This design was run with modified .lib files in place of the original ASAP7 PDK's. Gate delays, capacitances and power were changed (see the excerpt below), so these are not the results of the original ASAP7. The PDK's .lef, .gds and wire RC files are unchanged.

$ cat src/rtl/mem_access_ctrl_if.sv
// Bus bundle between the control unit, mem_access_ctrl and the RAM handshake.
// The sequencer uses the slave view; the control unit / RAM side uses the master view.
interface mem_access_ctrl_if #(
    parameter int DATA_W = 32,
    parameter int ADDR_W = 8
);
    logic              req;
    logic [5:0]        op;
    logic [ADDR_W-1:0] addr;
    logic [DATA_W-1:0] wdata;
    logic              busy;
    logic              done;
    logic [DATA_W-1:0] rdata;
    logic              trap;
    logic [1:0]        trap_cause;
    logic              mem_mfa;
    logic [5:0]        mem_op;
    logic [ADDR_W-1:0] mem_addr;
    logic [DATA_W-1:0] mem_wdata;
    logic [DATA_W-1:0] mem_rdata;
    logic              mem_mfc;

    modport slave (
        input  req, op, addr, wdata, mem_rdata, mem_mfc,
        output busy, done, rdata, trap, trap_cause,
               mem_mfa, mem_op, mem_addr, mem_wdata
    );

    modport master (
        output req, op, addr, wdata, mem_rdata, mem_mfc,
        input  busy, done, rdata, trap, trap_cause,
               mem_mfa, mem_op, mem_addr, mem_wdata
    );
endinterface

$ cat src/rtl/mem_access_ctrl.sv
// Load/store sequencer: legality and alignment checks, MFA/MFC handshake with
// timeout, load sign/zero extension and sub-word store lane replication.
module mem_access_ctrl #(
    parameter int DATA_W  = 32,
    parameter int ADDR_W  = 8,
    parameter int TIMEOUT = 15
) (
    input logic              Clk,
    input logic              Clr,
    mem_access_ctrl_if.slave bus
);
    localparam logic [5:0] OP_LD   = 6'h00;
    localparam logic [5:0] OP_LDUB = 6'h01;
    localparam logic [5:0] OP_LDUH = 6'h02;
    localparam logic [5:0] OP_ST   = 6'h04;
    localparam logic [5:0] OP_STB  = 6'h05;
    localparam logic [5:0] OP_STH  = 6'h06;
    localparam logic [5:0] OP_LDSB = 6'h09;
    localparam logic [5:0] OP_LDSH = 6'h0A;

    localparam int          CNT_W   = (TIMEOUT > 1) ? $clog2(TIMEOUT) : 1;
    localparam logic [CNT_W-1:0] CNT_LAST = CNT_W'(TIMEOUT - 1);

    typedef enum logic [1:0] {S_IDLE, S_ACCESS, S_DONE, S_TRAP} state_t;

    localparam logic [1:0] CAUSE_MISALIGN = 2'b01;
    localparam logic [1:0] CAUSE_TIMEOUT  = 2'b10;
    localparam logic [1:0] CAUSE_ILLEGAL  = 2'b11;

    function automatic logic is_load(input logic [5:0] o);
        return (o == OP_LD) || (o == OP_LDUB) || (o == OP_LDUH) ||
               (o == OP_LDSB) || (o == OP_LDSH);
    endfunction

    function automatic logic is_legal(input logic [5:0] o);
        return is_load(o) || (o == OP_ST) || (o == OP_STB) || (o == OP_STH);
    endfunction

    // For every legal op, op[1:0] encodes the size: 00 word, 01 byte, 10 half.
    function automatic logic is_aligned(input logic [5:0] o, input logic [1:0] a);
        case (o[1:0])
            2'b00:   return a == 2'b00;
            2'b10:   return a[0] == 1'b0;
            default: return 1'b1;
        endcase
    endfunction

    function automatic logic [DATA_W-1:0] extend(input logic [5:0] o,
                                                  input logic [DATA_W-1:0] d);
        case (o)
            OP_LDUB: return {{(DATA_W-8){1'b0}}, d[7:0]};
            OP_LDSB: return {{(DATA_W-8){d[7]}}, d[7:0]};
            OP_LDUH: return {{(DATA_W-16){1'b0}}, d[15:0]};
            OP_LDSH: return {{(DATA_W-16){d[15]}}, d[15:0]};
            default: return d;
        endcase
    endfunction

    function automatic logic [DATA_W-1:0] replicate(input logic [5:0] o,
                                                     input logic [DATA_W-1:0] w);
        case (o)
            OP_STB:  return {(DATA_W/8){w[7:0]}};
            OP_STH:  return {(DATA_W/16){w[15:0]}};
            default: return w;
        endcase
    endfunction

    state_t            state;
    logic [CNT_W-1:0]  cnt;
    logic              busy_q, done_q, trap_q, mfa_q;
    logic [1:0]        cause_q;
    logic [DATA_W-1:0] rdata_q, wdata_q;
    logic [ADDR_W-1:0] addr_q;
    logic [5:0]        op_q;

    // NOTE: every register here uses non-blocking assignment so all state
    // updates see pre-edge values, independent of statement order.
    always_ff @(posedge Clk or posedge Clr) begin
        if (Clr) begin
            state   <= S_IDLE;
            cnt     <= '0;
            busy_q  <= 1'b0;
            done_q  <= 1'b0;
            trap_q  <= 1'b0;
            mfa_q   <= 1'b0;
            cause_q <= 2'b00;
            rdata_q <= '0;
            wdata_q <= '0;
            addr_q  <= '0;
            op_q    <= '0;
        end else begin
            done_q <= 1'b0;
            trap_q <= 1'b0;
            case (state)
                S_IDLE: begin
                    if (bus.req) begin
                        op_q    <= bus.op;
                        addr_q  <= bus.addr;
                        wdata_q <= replicate(bus.op, bus.wdata);
                        busy_q  <= 1'b1;
                        if (!is_legal(bus.op)) begin
                            state   <= S_TRAP;
                            trap_q  <= 1'b1;
                            cause_q <= CAUSE_ILLEGAL;
                        end else if (!is_aligned(bus.op, bus.addr[1:0])) begin
                            state   <= S_TRAP;
                            trap_q  <= 1'b1;
                            cause_q <= CAUSE_MISALIGN;
                        end else begin
                            state <= S_ACCESS;
                            cnt   <= '0;
                            mfa_q <= 1'b1;
                        end
                    end
                end
                S_ACCESS: begin
                    // MFC is tested first so it wins over a coincident timeout.
                    if (bus.mem_mfc) begin
                        if (is_load(op_q)) rdata_q <= extend(op_q, bus.mem_rdata);
                        state  <= S_DONE;
                        done_q <= 1'b1;
                        mfa_q  <= 1'b0;
                    end else if (cnt == CNT_LAST) begin
                        state   <= S_TRAP;
                        trap_q  <= 1'b1;
                        cause_q <= CAUSE_TIMEOUT;
                        mfa_q   <= 1'b0;
                    end else begin
                        cnt <= cnt + 1'b1;
                    end
                end
                default: begin
                    state  <= S_IDLE;
                    busy_q <= 1'b0;
                    mfa_q  <= 1'b0;
                end
            endcase
        end
    end

    assign bus.busy       = busy_q;
    assign bus.done       = done_q;
    assign bus.trap       = trap_q;
    assign bus.trap_cause = cause_q;
    assign bus.rdata      = rdata_q;
    assign bus.mem_mfa    = mfa_q;
    assign bus.mem_op     = op_q;
    assign bus.mem_addr   = addr_q;
    assign bus.mem_wdata  = wdata_q;
endmodule
$ cat src/flat_wrapper.sv
// flat-port wrapper written by rule: the top's interface ports become plain ports
module mem_access_ctrl_flat 
#(
    parameter int DATA_W  = 32,
    parameter int ADDR_W  = 8,
    parameter int TIMEOUT = 15
)
  (Clk, Clr, bus_req, bus_op, bus_addr, bus_wdata, bus_mem_rdata, bus_mem_mfc, bus_busy, bus_done, bus_rdata, bus_trap, bus_trap_cause, bus_mem_mfa, bus_mem_op, bus_mem_addr, bus_mem_wdata);
  mem_access_ctrl_if #(.DATA_W(DATA_W), .ADDR_W(ADDR_W)) bus_i ();
  input logic Clk;
  input logic Clr;
  input wire logic [$bits(bus_i.req)-1:0] bus_req;
  input wire logic [$bits(bus_i.op)-1:0] bus_op;
  input wire logic [$bits(bus_i.addr)-1:0] bus_addr;
  input wire logic [$bits(bus_i.wdata)-1:0] bus_wdata;
  input wire logic [$bits(bus_i.mem_rdata)-1:0] bus_mem_rdata;
  input wire logic [$bits(bus_i.mem_mfc)-1:0] bus_mem_mfc;
  output wire logic [$bits(bus_i.busy)-1:0] bus_busy;
  output wire logic [$bits(bus_i.done)-1:0] bus_done;
  output wire logic [$bits(bus_i.rdata)-1:0] bus_rdata;
  output wire logic [$bits(bus_i.trap)-1:0] bus_trap;
  output wire logic [$bits(bus_i.trap_cause)-1:0] bus_trap_cause;
  output wire logic [$bits(bus_i.mem_mfa)-1:0] bus_mem_mfa;
  output wire logic [$bits(bus_i.mem_op)-1:0] bus_mem_op;
  output wire logic [$bits(bus_i.mem_addr)-1:0] bus_mem_addr;
  output wire logic [$bits(bus_i.mem_wdata)-1:0] bus_mem_wdata;
  assign bus_i.req = bus_req;
  assign bus_i.op = bus_op;
  assign bus_i.addr = bus_addr;
  assign bus_i.wdata = bus_wdata;
  assign bus_i.mem_rdata = bus_mem_rdata;
  assign bus_i.mem_mfc = bus_mem_mfc;
  assign bus_busy = bus_i.busy;
  assign bus_done = bus_i.done;
  assign bus_rdata = bus_i.rdata;
  assign bus_trap = bus_i.trap;
  assign bus_trap_cause = bus_i.trap_cause;
  assign bus_mem_mfa = bus_i.mem_mfa;
  assign bus_mem_op = bus_i.mem_op;
  assign bus_mem_addr = bus_i.mem_addr;
  assign bus_mem_wdata = bus_i.mem_wdata;
  mem_access_ctrl #(.DATA_W(DATA_W), .ADDR_W(ADDR_W), .TIMEOUT(TIMEOUT)) u_core (.Clk(Clk), .Clr(Clr), .bus(bus_i));
endmodule
$ cat config.mk
export PLATFORM = asap7
export DESIGN_NAME = mem_access_ctrl_flat
export DESIGN_NICKNAME = d
export VERILOG_FILES = /design/src/rtl/mem_access_ctrl_if.sv /design/src/rtl/mem_access_ctrl.sv /design/src/flat_wrapper.sv
export SDC_FILE = /design/constraint.sdc
export NUM_CORES = 1
export LEC_CHECK = 0
export ABC_AREA = 1
export BUFFER_PORTS_ARGS = -buffer_cell BUFx3_ASAP7_75t_R
export CORE_ASPECT_RATIO = 0.75
export CORE_UTILIZATION = 43
export CORNER = WC
export CTS_BUF_LIST = BUFx16f_ASAP7_75t_R
export DETAILED_ROUTE_END_ITERATION = 6
export PLACE_DENSITY = 0.69
export SLEW_MARGIN = 40
export SYNTH_ARGS = -nofsm -noshare
export SYNTH_HDL_FRONTEND = slang
export SYNTH_SLANG_ARGS = --single-unit
export WC_NLDM_LIB_FILES = /design/modified/asap7sc7p5t_AO_RVT_SS_nldm_211120.lib /design/modified/asap7sc7p5t_INVBUF_RVT_SS_nldm_220122.lib /design/modified/asap7sc7p5t_OA_RVT_SS_nldm_211120.lib /design/modified/asap7sc7p5t_SIMPLE_RVT_SS_nldm_211120.lib /design/modified/asap7sc7p5t_SEQ_RVT_SS_nldm_220123.lib
$ cat constraint.sdc
# times in ps, capacitances in fF
create_clock -name Clk -period 595 [get_ports Clk]
set_clock_uncertainty 20 [all_clocks]
set_input_delay 29.75 -clock Clk [delete_from_list [all_inputs] [get_ports Clk]]
set_output_delay 29.75 -clock Clk [all_outputs]
set_load 2 [all_outputs]
$ cat asap7_excerpts/config.mk
# Excerpt of asap7/config.mk
# A value set with ?= is a default, which the design's own settings replace.
export DONT_USE_CELLS          = *x1p*_ASAP7* *xp*_ASAP7*
export DONT_USE_CELLS          += SDF* ICG*
export MIN_ROUTING_LAYER       ?= M2
export MIN_CLK_ROUTING_LAYER   ?= M4
export MAX_ROUTING_LAYER       ?= M7
$ cat asap7_excerpts/tech.lef
# Excerpt of asap7/lef/asap7_tech_1x_201209.lef
LAYER M2
  TYPE ROUTING ;
  DIRECTION HORIZONTAL ;
  WIDTH 0.018 ;
  PITCH 0.045 0.036 ;
END M2
LAYER M3
  TYPE ROUTING ;
  DIRECTION VERTICAL ;
  PITCH 0.036 ;
  WIDTH 0.018 ;
END M3
LAYER M4
  TYPE ROUTING ;
  DIRECTION HORIZONTAL ;
  PITCH 0.048 ;
  WIDTH 0.024 ;
END M4
LAYER M5
  TYPE ROUTING ;
  DIRECTION VERTICAL ;
  PITCH 0.048 ;
  WIDTH 0.024 ;
END M5
LAYER M6
  TYPE ROUTING ;
  DIRECTION HORIZONTAL ;
  PITCH 0.064 ;
  WIDTH 0.032 ;
END M6
LAYER M7
  TYPE ROUTING ;
  DIRECTION VERTICAL ;
  PITCH 0.064 ;
  WIDTH 0.032 ;
  TYPE ROUTING ;
  DIRECTION VERTICAL ;
END M7
# Excerpt of asap7/lef/asap7sc7p5t_28_R_1x_220121a.lef
SITE asap7sc7p5t
  CLASS CORE ;
  SIZE 0.054 BY 0.270 ;
END asap7sc7p5t
$ cat asap7_excerpts/setRC.tcl
# Excerpt of asap7/setRC.tcl
# kohm/um and fF/um, for estimates until the routed wires are extracted.
set_layer_rc -layer M2 -resistance 4.62311E-02 -capacitance 1.84542E-01
set_layer_rc -layer M3 -resistance 3.63251E-02 -capacitance 1.53955E-01
set_layer_rc -layer M4 -resistance 2.03083E-02 -capacitance 1.89434E-01
set_layer_rc -layer M5 -resistance 1.93005E-02 -capacitance 1.71593E-01
set_layer_rc -layer M6 -resistance 1.18619E-02 -capacitance 1.76146E-01
set_layer_rc -layer M7 -resistance 1.25311E-02 -capacitance 1.47030E-01
set_wire_rc -signal -resistance 3.23151E-02 -capacitance 1.73323E-01
set_wire_rc -clock -resistance 5.13971E-02 -capacitance 1.44549E-01
$ cat asap7_excerpts/modified/cells.lib
/* Modified .lib (not the original ASAP7 values) */
/* Excerpt of the modified library that the flow read. It holds, for a selection of cell families,
   the type with the most instances after synthesis of the first run. Some cells of the worst setup
   path after layout of the first run are included. Delay tables are given for some arcs of that
   path, cut to the rows and columns near its slews and loads. Where several tables fit an arc's
   edges, the slowest sets its delay; tables that set no delay on this path are left out. Further
   tables are examples, with their first few index points only. All files have the units and
   conditions of the first. Other cells, attributes and tables are omitted. */
/* /design/modified/asap7sc7p5t_AO_RVT_SS_nldm_211120.lib (modified) */
library (asap7sc7p5t_AO_RVT_SS_nldm_211120) {
  delay_model : table_lookup;
  capacitive_load_unit (1,ff);
  leakage_power_unit : "1pW";
  time_unit : "1ps";
  voltage_unit : "1V";
  nom_voltage : 0.63;
  lu_table_template (delay_template_7x7_x1) {
    variable_1 : input_net_transition;
    variable_2 : total_output_net_capacitance;
  }
  cell (AO21x1_ASAP7_75t_R) {
    area : 0.08748;
    leakage_power () {
      value : 749.918;
    }
    pin (Y) {
      direction : output;
      function : "(A1 * A2) + (B)";
      timing () {
        related_pin : "B";
        timing_sense : positive_unate;
        timing_type : combinational;
        when : "(!A1 * A2)";
        cell_rise (delay_template_7x7_x1) {
          index_1 ("40, 80");
          index_2 ("0.72, 1.44");
          values ( \
            "27.3024, 31.7462", \
            "34.3692, 38.8761" \
          );
        }
      }
    }
    pin (A1) {
      direction : input;
      capacitance : 0.4682;
    }
    pin (A2) {
      direction : input;
      capacitance : 0.480709;
    }
    pin (B) {
      direction : input;
      capacitance : 0.481518;
    }
  }
}
/* /design/modified/asap7sc7p5t_INVBUF_RVT_SS_nldm_220122.lib (modified) */
library (asap7sc7p5t_INVBUF_RVT_SS_nldm_211120) {
  lu_table_template (delay_template_7x7_x1) {
    variable_1 : input_net_transition;
    variable_2 : total_output_net_capacitance;
  }
  power_lut_template (power_template_7x7_x1) {
    variable_1 : input_transition_time;
    variable_2 : total_output_net_capacitance;
  }
  cell (BUFx2_ASAP7_75t_R) {
    area : 0.0729;
    leakage_power () {
      value : 1452.14;
    }
    pin (Y) {
      direction : output;
      function : "A";
    }
    pin (A) {
      direction : input;
      capacitance : 0.5065;
    }
  }
  cell (BUFx6f_ASAP7_75t_R) {
    area : 0.1458;
    pin (Y) {
      direction : output;
      function : "A";
      timing () {
        related_pin : "A";
        timing_sense : positive_unate;
        timing_type : combinational;
        cell_rise (delay_template_7x7_x1) {
          index_1 ("10, 20, 40, 80");
          index_2 ("5.76, 11.52");
          values ( \
            "15.7726, 19.7713", \
            "17.9079, 21.9061", \
            "21.847, 25.9027", \
            "27.534, 31.6474" \
          );
        }
      }
    }
    pin (A) {
      direction : input;
      capacitance : 1.11924;
    }
  }
  cell (INVx1_ASAP7_75t_R) {
    area : 0.04374;
    leakage_power () {
      value : 332.364;
    }
    pin (Y) {
      direction : output;
      function : "!A";
      timing () {
        related_pin : "A";
        timing_sense : negative_unate;
        timing_type : combinational;
        cell_rise (delay_template_7x7_x1) {
          index_1 ("10, 20");
          index_2 ("0.72, 1.44");
          values ( \
            "6.90625, 9.69081", \
            "8.9739, 11.817" \
          );
        }
      }
      internal_power () {
        related_pin : "A";
        rise_power (power_template_7x7_x1) {
          index_1 ("5, 10, 20");
          index_2 ("0.72, 1.44");
          values ( \
            "0.139024, 0.14117", \
            "0.13505, 0.138109", \
            "0.130496, 0.132611" \
          );
        }
      }
    }
    pin (A) {
      direction : input;
      capacitance : 0.659793;
    }
  }
}
/* /design/modified/asap7sc7p5t_OA_RVT_SS_nldm_211120.lib (modified) */
library (asap7sc7p5t_OA_RVT_SS_nldm_211120) {
  lu_table_template (delay_template_7x7_x1) {
    variable_1 : input_net_transition;
    variable_2 : total_output_net_capacitance;
  }
  power_lut_template (power_template_7x7_x1) {
    variable_1 : input_transition_time;
    variable_2 : total_output_net_capacitance;
  }
  cell (OAI21x1_ASAP7_75t_R) {
    area : 0.11664;
    leakage_power () {
      value : 916.421;
    }
    pin (Y) {
      direction : output;
      function : "(!A1 * !A2) + (!B)";
      timing () {
        related_pin : "A1";
        timing_sense : negative_unate;
        timing_type : combinational;
        cell_fall (delay_template_7x7_x1) {
          index_1 ("10, 20, 40");
          index_2 ("0.72, 1.44, 2.88");
          values ( \
            "7.71546, 9.81536, 13.9172", \
            "9.22541, 11.4691, 15.5887", \
            "11.481, 14.1372, 18.8239" \
          );
        }
      }
      internal_power () {
        related_pin : "B";
        when : "(!A1 * A2)";
        rise_power (power_template_7x7_x1) {
          index_1 ("5, 10");
          index_2 ("0.72, 1.44, 2.88");
          values ( \
            "0.268122, 0.271477, 0.274421", \
            "0.263357, 0.266704, 0.27145" \
          );
        }
      }
    }
    pin (A1) {
      direction : input;
      capacitance : 1.06937;
    }
    pin (A2) {
      direction : input;
      capacitance : 0.909342;
    }
    pin (B) {
      direction : input;
      capacitance : 1.21426;
    }
  }
}
/* /design/modified/asap7sc7p5t_SIMPLE_RVT_SS_nldm_211120.lib (modified) */
library (asap7sc7p5t_SIMPLE_RVT_SS_nldm_211120) {
  lu_table_template (delay_template_7x7_x1) {
    variable_1 : input_net_transition;
    variable_2 : total_output_net_capacitance;
  }
  cell (AND3x1_ASAP7_75t_R) {
    area : 0.08748;
    leakage_power () {
      value : 663.432;
    }
    pin (Y) {
      direction : output;
      function : "(A * B * C)";
      timing () {
        related_pin : "A";
        timing_sense : positive_unate;
        timing_type : combinational;
        cell_rise (delay_template_7x7_x1) {
          index_1 ("5, 10, 20");
          index_2 ("0.72, 1.44");
          values ( \
            "29.774, 35.1903", \
            "30.8978, 36.2822", \
            "33.474, 38.8742" \
          );
        }
      }
    }
    pin (A) {
      direction : input;
      capacitance : 0.630968;
    }
    pin (B) {
      direction : input;
      capacitance : 0.587803;
    }
    pin (C) {
      direction : input;
      capacitance : 0.586894;
    }
  }
  cell (NAND2x1_ASAP7_75t_R) {
    area : 0.08748;
    leakage_power () {
      value : 795.522;
    }
    pin (Y) {
      direction : output;
      function : "(!A) + (!B)";
      timing () {
        related_pin : "B";
        timing_sense : negative_unate;
        timing_type : combinational;
        cell_rise (delay_template_7x7_x1) {
          index_1 ("20, 40, 80, 160");
          index_2 ("1.44, 2.88, 5.76");
          values ( \
            "14.0614, 20.0761, 31.8512", \
            "18.5143, 24.7102, 36.4318", \
            "24.7667, 33.1541, 45.8541", \
            "33.4377, 45.066, 62.486" \
          );
        }
      }
    }
    pin (A) {
      direction : input;
      capacitance : 0.924899;
    }
    pin (B) {
      direction : input;
      capacitance : 0.924444;
    }
  }
  cell (NOR2x1_ASAP7_75t_R) {
    area : 0.08748;
    leakage_power () {
      value : 581.588;
    }
    pin (Y) {
      direction : output;
      function : "(!A * !B)";
      timing () {
        related_pin : "A";
        timing_sense : negative_unate;
        timing_type : combinational;
        cell_rise (delay_template_7x7_x1) {
          index_1 ("5, 10, 20");
          index_2 ("0.72, 1.44");
          values ( \
            "11.9924, 15.9915", \
            "13.396, 17.4248", \
            "15.8259, 19.8847" \
          );
        }
      }
    }
    pin (A) {
      direction : input;
      capacitance : 1.07183;
    }
    pin (B) {
      direction : input;
      capacitance : 1.08945;
    }
  }
  cell (OR4x1_ASAP7_75t_R) {
    area : 0.10206;
    leakage_power () {
      value : 454.498;
    }
    pin (Y) {
      direction : output;
      function : "(A) + (B) + (C) + (D)";
      timing () {
        related_pin : "A";
        timing_sense : positive_unate;
        timing_type : combinational;
        cell_rise (delay_template_7x7_x1) {
          index_1 ("5, 10, 20");
          index_2 ("0.72, 1.44, 2.88");
          values ( \
            "11.9866, 15.0209, 20.8339", \
            "13.1518, 16.1867, 22.0313", \
            "15.3503, 18.3915, 24.1686" \
          );
        }
      }
    }
    pin (A) {
      direction : input;
      capacitance : 0.487509;
    }
    pin (B) {
      direction : input;
      capacitance : 0.448694;
    }
    pin (C) {
      direction : input;
      capacitance : 0.445151;
    }
    pin (D) {
      direction : input;
      capacitance : 0.461952;
    }
  }
  cell (TIEHIx1_ASAP7_75t_R) {
    area : 0.04374;
    leakage_power () {
      value : 0.84639;
    }
    pin (H) {
      direction : output;
      function : "1";
    }
  }
  cell (XNOR2x2_ASAP7_75t_R) {
    area : 0.16038;
    leakage_power () {
      value : 2131.97;
    }
    pin (Y) {
      direction : output;
      function : "(A * B) + (!A * !B)";
      timing () {
        related_pin : "A";
        timing_sense : positive_unate;
        timing_type : combinational;
        when : "B";
        cell_rise (delay_template_7x7_x1) {
          index_1 ("5, 10, 20");
          index_2 ("1.44, 2.88, 5.76");
          values ( \
            "18.0465, 21.377, 27.1315", \
            "18.7954, 22.1271, 27.8822", \
            "20.2716, 23.5971, 29.354" \
          );
        }
      }
    }
    pin (A) {
      direction : input;
      capacitance : 0.793928;
    }
    pin (B) {
      direction : input;
      capacitance : 0.755736;
    }
  }
}
/* /design/modified/asap7sc7p5t_SEQ_RVT_SS_nldm_220123.lib (modified) */
library (asap7sc7p5t_SEQ_RVT_SS_nldm_220123) {
  lu_table_template (delay_template_7x7) {
    variable_1 : input_net_transition;
    variable_2 : total_output_net_capacitance;
  }
  power_lut_template (passive_power_template_7x1) {
    variable_1 : input_transition_time;
  }
  cell (DFFASRHQNx1_ASAP7_75t_R) {
    area : 0.37908;
    leakage_power () {
      value : 2282.5;
    }
    pin (QN) {
      direction : output;
      function : "IQN";
      timing () {
        related_pin : "CLK";
        timing_sense : non_unate;
        timing_type : rising_edge;
        cell_fall (delay_template_7x7) {
          index_1 ("10, 20");
          index_2 ("1.44, 2.88");
          values ( \
            "46.6913, 53.9325", \
            "48.5671, 55.8108" \
          );
        }
      }
    }
    pin (CLK) {
      direction : input;
      capacitance : 0.494739;
      internal_power () {
        when : "(!D * !RESETN * !SETN * !QN)";
        rise_power (passive_power_template_7x1) {
          index_1 ("5, 10, 20");
          values ( \
            "0.371469, 0.368718, 0.36436" \
          );
        }
      }
    }
    pin (D) {
      direction : input;
      capacitance : 0.601705;
    }
    pin (RESETN) {
      direction : input;
      capacitance : 0.802588;
    }
    pin (SETN) {
      direction : input;
      capacitance : 1.17011;
    }
    ff (IQN,IQNN) {
      clear : "!SETN";
      clocked_on : "CLK";
      next_state : "!D";
      preset : "!RESETN";
    }
  }
}
Results with the modified .lib:
# The excerpt's cells in the synthesized netlist of the first run
# synth_cells_by_type
cell_type,n,area_um2
INVx1,176,7.698
DFFASRHQNx1,90,34.117
NAND2x1,81,7.086
OAI21x1,69,8.048
AO21x1,50,4.374
NOR2x1,21,1.837
BUFx2,20,1.458
OR4x1,18,1.837
AND3x1,11,0.962
XNOR2x2,1,0.160
BUFx6f,1,0.146
TIEHIx1,1,0.044
other types (13),65,7.377
total,604,75.145

# Worst setup path after layout of the first run, arc by arc
# Extracted parasitics: loads include the wires, and delays are computed at the effective capacitance, not at the whole load.
# layout_path_start
path_kind,reg2reg
launch_clk_at_ps,38.6
# layout_path_arcs
cell_type,arc,edges,wire_delay_in_ps,input_transition_ps,load_fF,arc_delay_ps,t_out_ps
DFFASRHQNx1,CLK to QN,rise to fall,0.0,10.5,2.81,53.6,92.2
NAND2x1,B to Y,fall to rise,0.1,30.4,2.80,22.0,114.4
INVx1,A to Y,rise to fall,0.3,32.9,10.43,38.1,152.7
NAND2x1,B to Y,fall to rise,0.5,67.9,4.17,36.0,189.1
BUFx6f,A to Y,rise to rise,0.4,48.0,6.09,23.0,212.5
BUFx6f,A to Y,rise to rise,0.7,13.4,8.73,18.1,231.3
BUFx2,A to Y,rise to rise,1.1,17.2,14.03,41.3,273.7
AO21x1,B to Y,rise to rise,2.2,66.8,1.18,34.9,310.8
OAI21x1,A1 to Y,rise to fall,0.1,21.0,0.94,10.0,320.9
INVx1,A to Y,fall to rise,0.1,12.0,0.93,8.1,329.1
# layout_path_end
arrival_time_ps,329.2
t_required_ps,597.0
slack_ps,267.8

Results with the modified .lib:
==> flow_summary.json, run 1 <==
{
  "initialDrtViolationCount": 112,
  "ys_seq_elements": 90,
  "crit_arrival_ps": 329,
  "numCtsBuffers": 9,
  "relSlewSlack": 0.612,
  "clockRootBuffer": "BUFx16f",
  "yosysWarnings": 1,
  "initial_utilization": 0.435,
  "diodes": 0,
  "core-area_um2": 173,
  "grt.overflow.total": 0,
  "final_cell_mix": "INVx1, BUFx3, DFFASRHQNx1, TIEHIx1, NAND2x1",
  "dieArea_um2": 232,
  "ios": 166,
  "grt_util_all_layers": 0.0906,
  "first_global_vias": 5410,
  "finalSetupViolCount": 0,
  "synth_seq_area_share": 0.454,
  "dp_hpwl_um": 1330,
  "synth_area_per_cell_um2": 0.124,
  "die_y_um": 13.4,
  "fmax_mhz": 3060,
  "fp-row-count": 42,
  "slew_viol_final": 0,
  "cts_sinks": 90,
  "critPathCaptureType": "flip-flop",
  "status": "finished clean",
  "crit_path_max_incr_delay_ps": 54,
  "drc": 0,
  "p_per_area_nw_per_um2": 10600,
  "clkTransAtPathRegs_ps": 11,
  "wire_per_inst_um": 1.75,
  "cp_slowest_cell": "DFFASRHQNx1",
  "drive_gt1_frac": 0.287,
  "vias": 5776,
  "hold_violations": 0,
  "syn-cell-area_um2": 75.1,
  "required_ps": 597,
  "critical_path_class": "flip-flop to flip-flop",
  "place_congestion": 0.532,
  "grt_max_degree": 35,
  "nets": 954,
  "fin_util": 0.584,
  "crit_fanout": 18,
  "crit_chain": "NAND2x1 > INVx1 > NAND2x1 > BUFx6f > BUFx6f > BUFx2 > AO21x1 > OAI21x1 > INVx1",
  "synth_top_area_frac": 0.454,
  "tritoncts": "built",
  "min_period_ps": 327,
  "r2r_setup_slack_ps": 268,
  "layout_commonest_cell": "INVx1",
  "synthCells": 604,
  "first_pass_iters": 3,
  "fin_tns_setup_ps": 0,
  "num-fill-cells": 921,
  "h-tree-depth": 3,
  "routed_wl_um": 1680,
  "synthToLayoutAreaGrowth_pct": 34.1,
  "finalCritPeriodShare": 0.550,
  "hp-class": "input pin to flip-flop",
  "startpoint_type": "flip-flop",
  "clock_latency_ps": 39,
  "die_w_um": 17.3,
  "peakVddDrop_uv": 5210,
  "port_buffers": 165,
  "ant_nets": 0,
  "worst_pin_slew_ps": 124,
  "cts_buffer_depth": 2,
  "grt_pass1_wl_um": 2710,
  "synth_top_area_cell": "DFFASRHQNx1",
  "drv_cap": 0,
  "viasPerCell": 6.01,
  "leakagePower_uw": 0.657,
  "rsz0062_at_grt": "no",
  "yosys.cell_types.count": 25,
  "synth.top_cells.by_area": "DFFASRHQNx1, OAI21x1, INVx1, NAND2x1, AO21x1",
  "ctsResizeCount": 0
}
[per-layer routing]
metal  track usage  routed length [um]
M3           0.165                 758
M5          0.0277                  64
M7               0                   0
M6               0                   0
M4          0.0415                 200
M2           0.214                 660
[repair_timing]
item,4_1_cts,5_1_grt
hold buffers,12,5
setup buffers,0,0
endpoints found under the hold margin,26,5
[report_power, final]
group / switching [uW] / internal [uW] / total, uW
clock: 66.1 / 117 / 184
sequential: 34.6 / 405 / 440
combinational: 218 / 228 / 447
total: 318 / 751 / 1070
[metrics by stage]
| step | area (um2) | std cells | hold WS [ps] | power, uW | setup WS [ps] |
|---|---|---|---|---|---|
| finish | 101 | 961 | 1.08 | 1070 | 268 |
| global route | 101 | 961 | 0.0182 | 1100 | 253 |
| CTS | 100 | 956 | 0.358 | 1070 | 269 |
| detailed placement | 95.8 | 928 | 24.4 | 889 | 271 |
| global placement | 93.9 | 918 | 23.1 | 875 | 203 |
| floorplan | 79.0 | 693 | 17.7 | 733 | 273 |
[worst max-delay path: cells and delay by family, from the launching register on]
kind | cells | cell delay, ps
buf+inv | 5 | 129
compound gates | 2 | 45
simple gates | 2 | 58
flops | 1 | 54
[cell usage after synthesis (all sizes together)]
library cell,number
INV,182
DFFASRHQN,90
NAND2,85
OAI21,69
AO21,50
BUF,28
NOR2,21
OR4,18
OA21,17
AND3,11
OA22,8
OR3,8
AOI21,6
NAND3,6
OR2,2
TIEHI,1
XNOR2,1
XOR2,1
[sequential cells by signal (all words and copies together) (netlist names)]
register,count
u_core.bus.busy,1
u_core.bus.done,1
u_core.bus.mem_addr,8
u_core.bus.mem_mfa,1
u_core.bus.mem_op,6
u_core.bus.mem_wdata,32
u_core.bus.rdata,32
u_core.bus.trap,1
u_core.bus.trap_cause,2
u_core.cnt,4
u_core.state,2
[final timing paths]
kind / depth (start not counted) / to / startpoint
max: 9 / u_core.bus.mem_wdata[9]$_DFFE_PP0P_ / u_core.state[0]$_DFFE_PP0P_
min: 5 / u_core.bus.rdata[19]$_DFFE_PP0P_ / bus_mem_rdata[19]
max reg2reg: 9 / u_core.bus.mem_wdata[9]$_DFFE_PP0P_ / u_core.state[0]$_DFFE_PP0P_
min reg2reg: 1 / u_core.bus.trap_cause[0]$_DFFE_PP0P_ / u_core.bus.trap_cause[0]$_DFFE_PP0P_
max in group asynchronous: 4 / u_core.bus.mem_wdata[10]$_DFFE_PP0P_ / Clr
min in group asynchronous: 3 / u_core.bus.rdata[16]$_DFFE_PP0P_ / Clr
[logic make-up after synthesis]
group / synth area share
simple gates: 0.188
compound gates: 0.213
xor+xnor: 0.00427
flops: 0.454
buf+inv: 0.140
other cells: 0.000582
[layout make-up]
cell class,instances,area [um2],share of cell area
clock buffers,9,2.89,0.0287
flip-flops and latches,90,34.1,0.339
repair buffers,196,17.9,0.178
inverters,182,8.11,0.0805
tie cells,90,3.94,0.0391
clock inverters,7,0.860,0.00854
well taps,84,2.45,0.0243
multi-input cells,303,30.5,0.303
Note: power is estimated with default switching activity, not from simulation.
==> run 2, diff against run 1 <==
Settings changed: PLACE_DENSITY 0.69 to 0.71.
Clock period 595 ps to 300 ps, I/O delays scaled along.
Results with the modified .lib:
==> flow_summary.json, run 2 (synthesized netlist as in run 1, its figures left out) <==
{
  "hp-class": "input pin to asynchronous set/reset pin",
  "initialDrtViolationCount": 99,
  "ios": 166,
  "cts_buffer_depth": 2,
  "rsz0062_at_grt": "no",
  "hold_violations": 0,
  "drive_gt1_frac": 0.320,
  "drv_cap": 0,
  "clockRootBuffer": "BUFx16f",
  "wl_m4_um": 213,
  "reg2reg_from": "u_core.state[0]$_DFFE_PP0P_",
  "fmax_mhz": 3860,
  "fp-row-count": 42,
  "r2r-end": "u_core.bus.rdata[29]$_DFFE_PP0P_",
  "finalCritPeriodShare": 0.863,
  "num-fill-cells": 973,
  "grt_pass1_wl_um": 2750,
  "leakagePower_uw": 0.671,
  "status": "finished clean",
  "grt.overflow.total": 0,
  "wl_m3_um": 738,
  "routed_wl_um": 1690,
  "die_w_um": 17.3,
  "reg2reg_depth": 9,
  "place_congestion": 0.533,
  "highest_layer": "M5",
  "grt_util_all_layers": 0.0920,
  "ant_nets": 0,
  "required_ps": 299,
  "crit_arrival_ps": 258,
  "first_pass_iters": 4,
  "h-tree-depth": 3,
  "relSlewSlack": 0.635,
  "critPathCaptureType": "flip-flop",
  "fin_tns_setup_ps": 0,
  "first_global_vias": 5624,
  "min_period_ps": 259,
  "r2r_setup_slack_ps": 41,
  "wire_per_inst_um": 1.68,
  "synthToLayoutAreaGrowth_pct": 37.0,
  "wl_m2_um": 666,
  "final_cell_mix": "INVx1, BUFx3, DFFASRHQNx1, TIEHIx1, NAND2x1",
  "worst_pin_slew_ps": 117,
  "critical_path_class": "flip-flop to flip-flop",
  "viasPerCell": 5.88,
  "dieArea_um2": 232,
  "diodes": 0,
  "crit_fanout": 32,
  "core-area_um2": 173,
  "fin_area_um2": 103,
  "vias": 5911,
  "peakVddDrop_uv": 7830,
  "p_per_area_nw_per_um2": 20600,
  "startpoint_type": "flip-flop",
  "ctsResizeCount": 0,
  "port_buffers": 165,
  "nets": 998,
  "die_y_um": 13.4,
  "slew_viol_final": 0,
  "numCtsBuffers": 9,
  "finalSetupViolCount": 0,
  "layout_commonest_cell": "INVx1",
  "place_area_um2": 95.1,
  "clock_latency_ps": 39,
  "dp_hpwl_um": 1270,
  "initial_utilization": 0.435,
  "grt_max_degree": 37,
  "drc": 0,
  "p_total_uw": 2120,
  "cts_sinks": 90,
  "clkTransAtPathRegs_ps": 10,
  "tritoncts": "built"
}
## run 2: cell count changes in the layout (fill, tap and decap cells not counted), moves of 2 or more
cell / change
BUFx16f: -2
BUFx10: -2
BUFx3: -2
BUFx5: +2
BUFx2: +48
## run 2: worst max-delay path, stage by stage (launching register included)
cell	delay [ps]
DFFASRHQNx1	50
INVx1	10
NAND2x1	15
INVx2	17
NAND2x1	12
INVx1	11
NAND2x2	25
BUFx6f	32
NAND2x1	18
OAI21x1	9
## run 2: routing by layer
metal | track usage | vias up
M1 | - | 2357
M2 | 0.217 | 3114
M3 | 0.165 | 357
M4 | 0.0430 | 83
M5 | 0.0302 | 0
M6 | 0 | 0
M7 | 0 | -
## run 2: worst max-delay path by stage
stage,from,to,slack (ps),cells past startpoint
2_1_floorplan,u_core.bus.mem_op[4]$_DFFE_PP0P_,u_core.bus.rdata[16]$_DFFE_PP0P_,55,10
3_3_place_gp,bus_op[0],u_core.state[1]$_DFFE_PP0P_,48,7
3_5_place_dp,u_core.state[0]$_DFFE_PP0P_,u_core.bus.mem_wdata[14]$_DFFE_PP0P_,49,8
4_1_cts,u_core.state[0]$_DFFE_PP0P_,u_core.bus.mem_wdata[12]$_DFFE_PP0P_,45,8
5_1_grt,u_core.state[0]$_DFFE_PP0P_,u_core.bus.mem_wdata[14]$_DFFE_PP0P_,31,8
6_report,u_core.state[0]$_DFFE_PP0P_,u_core.bus.rdata[29]$_DFFE_PP0P_,41,9
## run 2: area by class of cell
cell class,instances,area (um2),area share
Clock buffer,9,2.89,0.0280
Tap cell,84,2.45,0.0238
Sequential cell,90,34.1,0.331
Clock inverter,7,0.554,0.00538
Tie cell,90,3.94,0.0382
Inverter,182,8.11,0.0787
Timing Repair Buffer,240,20.4,0.198
Multi-Input combinational cell,303,30.5,0.296
## run 2: repair_timing
action                                 in CTS  in global routing
hold buffers                               60                  0
endpoints found under the hold margin      84                  0
setup buffers                               0                  0
## run 2: where the power goes
| part | total [uW] | internal (uW) | switching, uW |
|---|---|---|---|
| logic | 894 | 462 | 431 |
| clock network | 355 | 230 | 125 |
| registers | 873 | 804 | 68.6 |
| total | 2120 | 1500 | 625 |
## run 2: stage by stage
| stage | setup WS, ps | util | cells | hold WS (ps) |
|---|---|---|---|---|
| floorplan | 55.0 | - | 693 | 2.96 |
| global placement | 47.5 | 0.551 | 929 | 20.1 |
| detailed placement | 48.7 | 0.551 | 929 | 20.1 |
| CTS | 45.3 | 0.596 | 1005 | 0.196 |
| global route | 30.8 | 0.596 | 1005 | 1.19 |
| finish | 41.0 | 0.596 | 1005 | 0.616 |
==> run 3, diff against run 2 <==
--- a/config.mk
+++ b/config.mk
@@ -15,3 +15,3 @@
 export PLACE_DENSITY = 0.71
-export SLEW_MARGIN = 40
+export SLEW_MARGIN = 30
 export SYNTH_ARGS = -nofsm -noshare
==> constraint.sdc (replaced) <==
# times in ps, capacitances in fF
create_clock -name Clk -period 300 [get_ports Clk]
set_clock_uncertainty 20 [all_clocks]
set_input_delay 60 -clock Clk [delete_from_list [all_inputs] [get_ports Clk]]
set_output_delay 60 -clock Clk [all_outputs]
set_load 2 [all_outputs]
Results with the modified .lib:
==> flow_summary.json, run 3 (synthesized netlist as in run 1, its figures left out) <==
{
  "leakagePower_uw": 0.626,
  "peakVddDrop_uv": 8760,
  "die_w_um": 17.3,
  "ios": 166,
  "required_ps": 303,
  "crit_arrival_ps": 266,
  "dp_hpwl_um": 1250,
  "crit_fanout": 12,
  "port_buffers": 165,
  "fmax_mhz": 3810,
  "clock_latency_ps": 39,
  "cp_slowest_cell": "DFFASRHQNx1",
  "r2r_setup_slack_ps": 37,
  "h-tree-depth": 3,
  "final_cell_mix": "INVx1, BUFx3, DFFASRHQNx1, TIEHIx1, NAND2x1",
  "hp-class": "input pin to asynchronous set/reset pin",
  "ctsResizeCount": 0,
  "synthToLayoutAreaGrowth_pct": 31.4,
  "r2r-end": "u_core.bus.mem_wdata[22]$_DFFE_PP0P_",
  "fin_tns_setup_ps": 0,
  "die_y_um": 13.4,
  "critPathCaptureType": "flip-flop",
  "viasPerCell": 5.92,
  "wl_m4_um": 202,
  "slew_viol_final": 0,
  "p_sw_frac": 0.295,
  "clkTransAtPathRegs_ps": 11,
  "nets": 939,
  "initialDrtViolationCount": 109,
  "cts_sinks": 90,
  "p_int_uw": 1480,
  "relSlewSlack": 0.634,
  "initial_utilization": 0.435,
  "clockRootBuffer": "BUFx16f",
  "place_congestion": 0.538,
  "diodes": 0,
  "critical_path_class": "flip-flop to flip-flop",
  "dieArea_um2": 232,
  "grt_util_all_layers": 0.0858,
  "place_worst_setup_slack_ps": 16.9,
  "grt.overflow.total": 0,
  "layout_commonest_cell": "INVx1",
  "fp-row-count": 42,
  "cts_setup_buffers": 0,
  "ant_nets": 0,
  "whs_ps": 11.8,
  "wire_per_inst_um": 1.69,
  "crit_path_max_incr_delay_ps": 54,
  "status": "finished clean",
  "grt_pass1_wl_um": 2570,
  "cts_buffer_depth": 2,
  "startpoint_type": "flip-flop",
  "p_sw_uw": 620,
  "tritoncts": "built",
  "worst_pin_slew_ps": 117,
  "reg2reg_from": "u_core.state[1]$_DFFE_PP0P_",
  "seqPwrFrac": 0.414,
  "finalCritPeriodShare": 0.876,
  "rsz0062_at_grt": "no",
  "first_pass_iters": 4,
  "wl_m2_um": 657,
  "routed_wl_um": 1600,
  "crit_chain": "NAND2x1 > INVx1 > NAND2x1 > BUFx6f > BUFx3 > AO21x1 > OA22x2",
  "first_global_vias": 5176,
  "p_per_area_nw_per_um2": 21300,
  "drc": 0,
  "drv_cap": 0,
  "setup_ws_ps": 37.3,
  "crit_top_cell": "NAND2x1",
  "numCtsBuffers": 9,
  "hold_violations": 0,
  "finalSetupViolCount": 0,
  "pwr-share-clk": 0.169,
  "pwr-share-comb": 0.417,
  "drive_gt1_frac": 0.273,
  "core-area_um2": 173,
  "reg2reg_depth": 7,
  "grt_max_degree": 57,
  "vias": 5593,
  "wl_m3_um": 676,
  "ctsHoldBuffers": 0,
  "min_period_ps": 263
}
run 3: layer usage:
layer	track usage	share of wire	up-vias
M4	0.0437	0.13	74
M6	0	0	0
M7	0	0	-
M2	0.213	0.41	2951
M1	-	-	2238
M5	0.0256	0.039	0
M3	0.144	0.42	330
run 3: cell type report:
| type | instances | area [um2] |
|---|---|---|
| timing repair buffer | 181 | 16.0 |
| tie | 90 | 3.94 |
| sequential | 90 | 34.1 |
| fill | 1004 | 73.9 |
| tap | 84 | 2.45 |
| clock inverter | 6 | 0.729 |
| clock buffer | 9 | 2.89 |
| multi-input combinational | 303 | 30.5 |
| inverter | 182 | 8.11 |
run 3: worst max-delay path, delay by kind of cell (launching register included):
kind                   cells  cell delay, ps
AOI/OAI and AO/OA          2              46
buffers and inverters      3              65
DFF                        1              54
and+or+nand+nor            2              58
run 3: worst max-delay path by stage:
stage | startpoint | end | slack (ps) | depth (start not counted)
after floorplan | bus_op[1] | u_core.state[1]$_DFFE_PP0P_ | 39 | 9
after global placement | bus_op[0] | u_core.state[1]$_DFFE_PP0P_ | 21 | 7
after detailed placement | bus_op[0] | u_core.state[1]$_DFFE_PP0P_ | 17 | 7
after CTS | u_core.state[1]$_DFFE_PP0P_ | u_core.bus.mem_wdata[22]$_DFFE_PP0P_ | 37 | 7
after global routing | u_core.state[1]$_DFFE_PP0P_ | u_core.bus.mem_wdata[22]$_DFFE_PP0P_ | 26 | 7
final | u_core.state[1]$_DFFE_PP0P_ | u_core.bus.mem_wdata[22]$_DFFE_PP0P_ | 37 | 7
run 3: power groups by stage:
stage | clock network (uW) | registers, uW | logic, uW
global route | 368 | 878 | 923
detailed placement | 0 | 877 | 883
CTS | 359 | 872 | 886
global placement | 0 | 875 | 880
floorplan | 0 | 869 | 582
finish | 356 | 871 | 876
run 3: stage by stage:
stage / instance area, um2 / total power [uW] / util / std cells
after floorplan: 79.1 / 1450 / - / 693
after global placement: 95.1 / 1750 / 0.551 / 930
after detailed placement: 95.1 / 1760 / 0.551 / 930
after CTS: 98.7 / 2120 / 0.572 / 945
after global routing: 98.7 / 2170 / 0.572 / 945
final: 98.7 / 2100 / 0.572 / 945
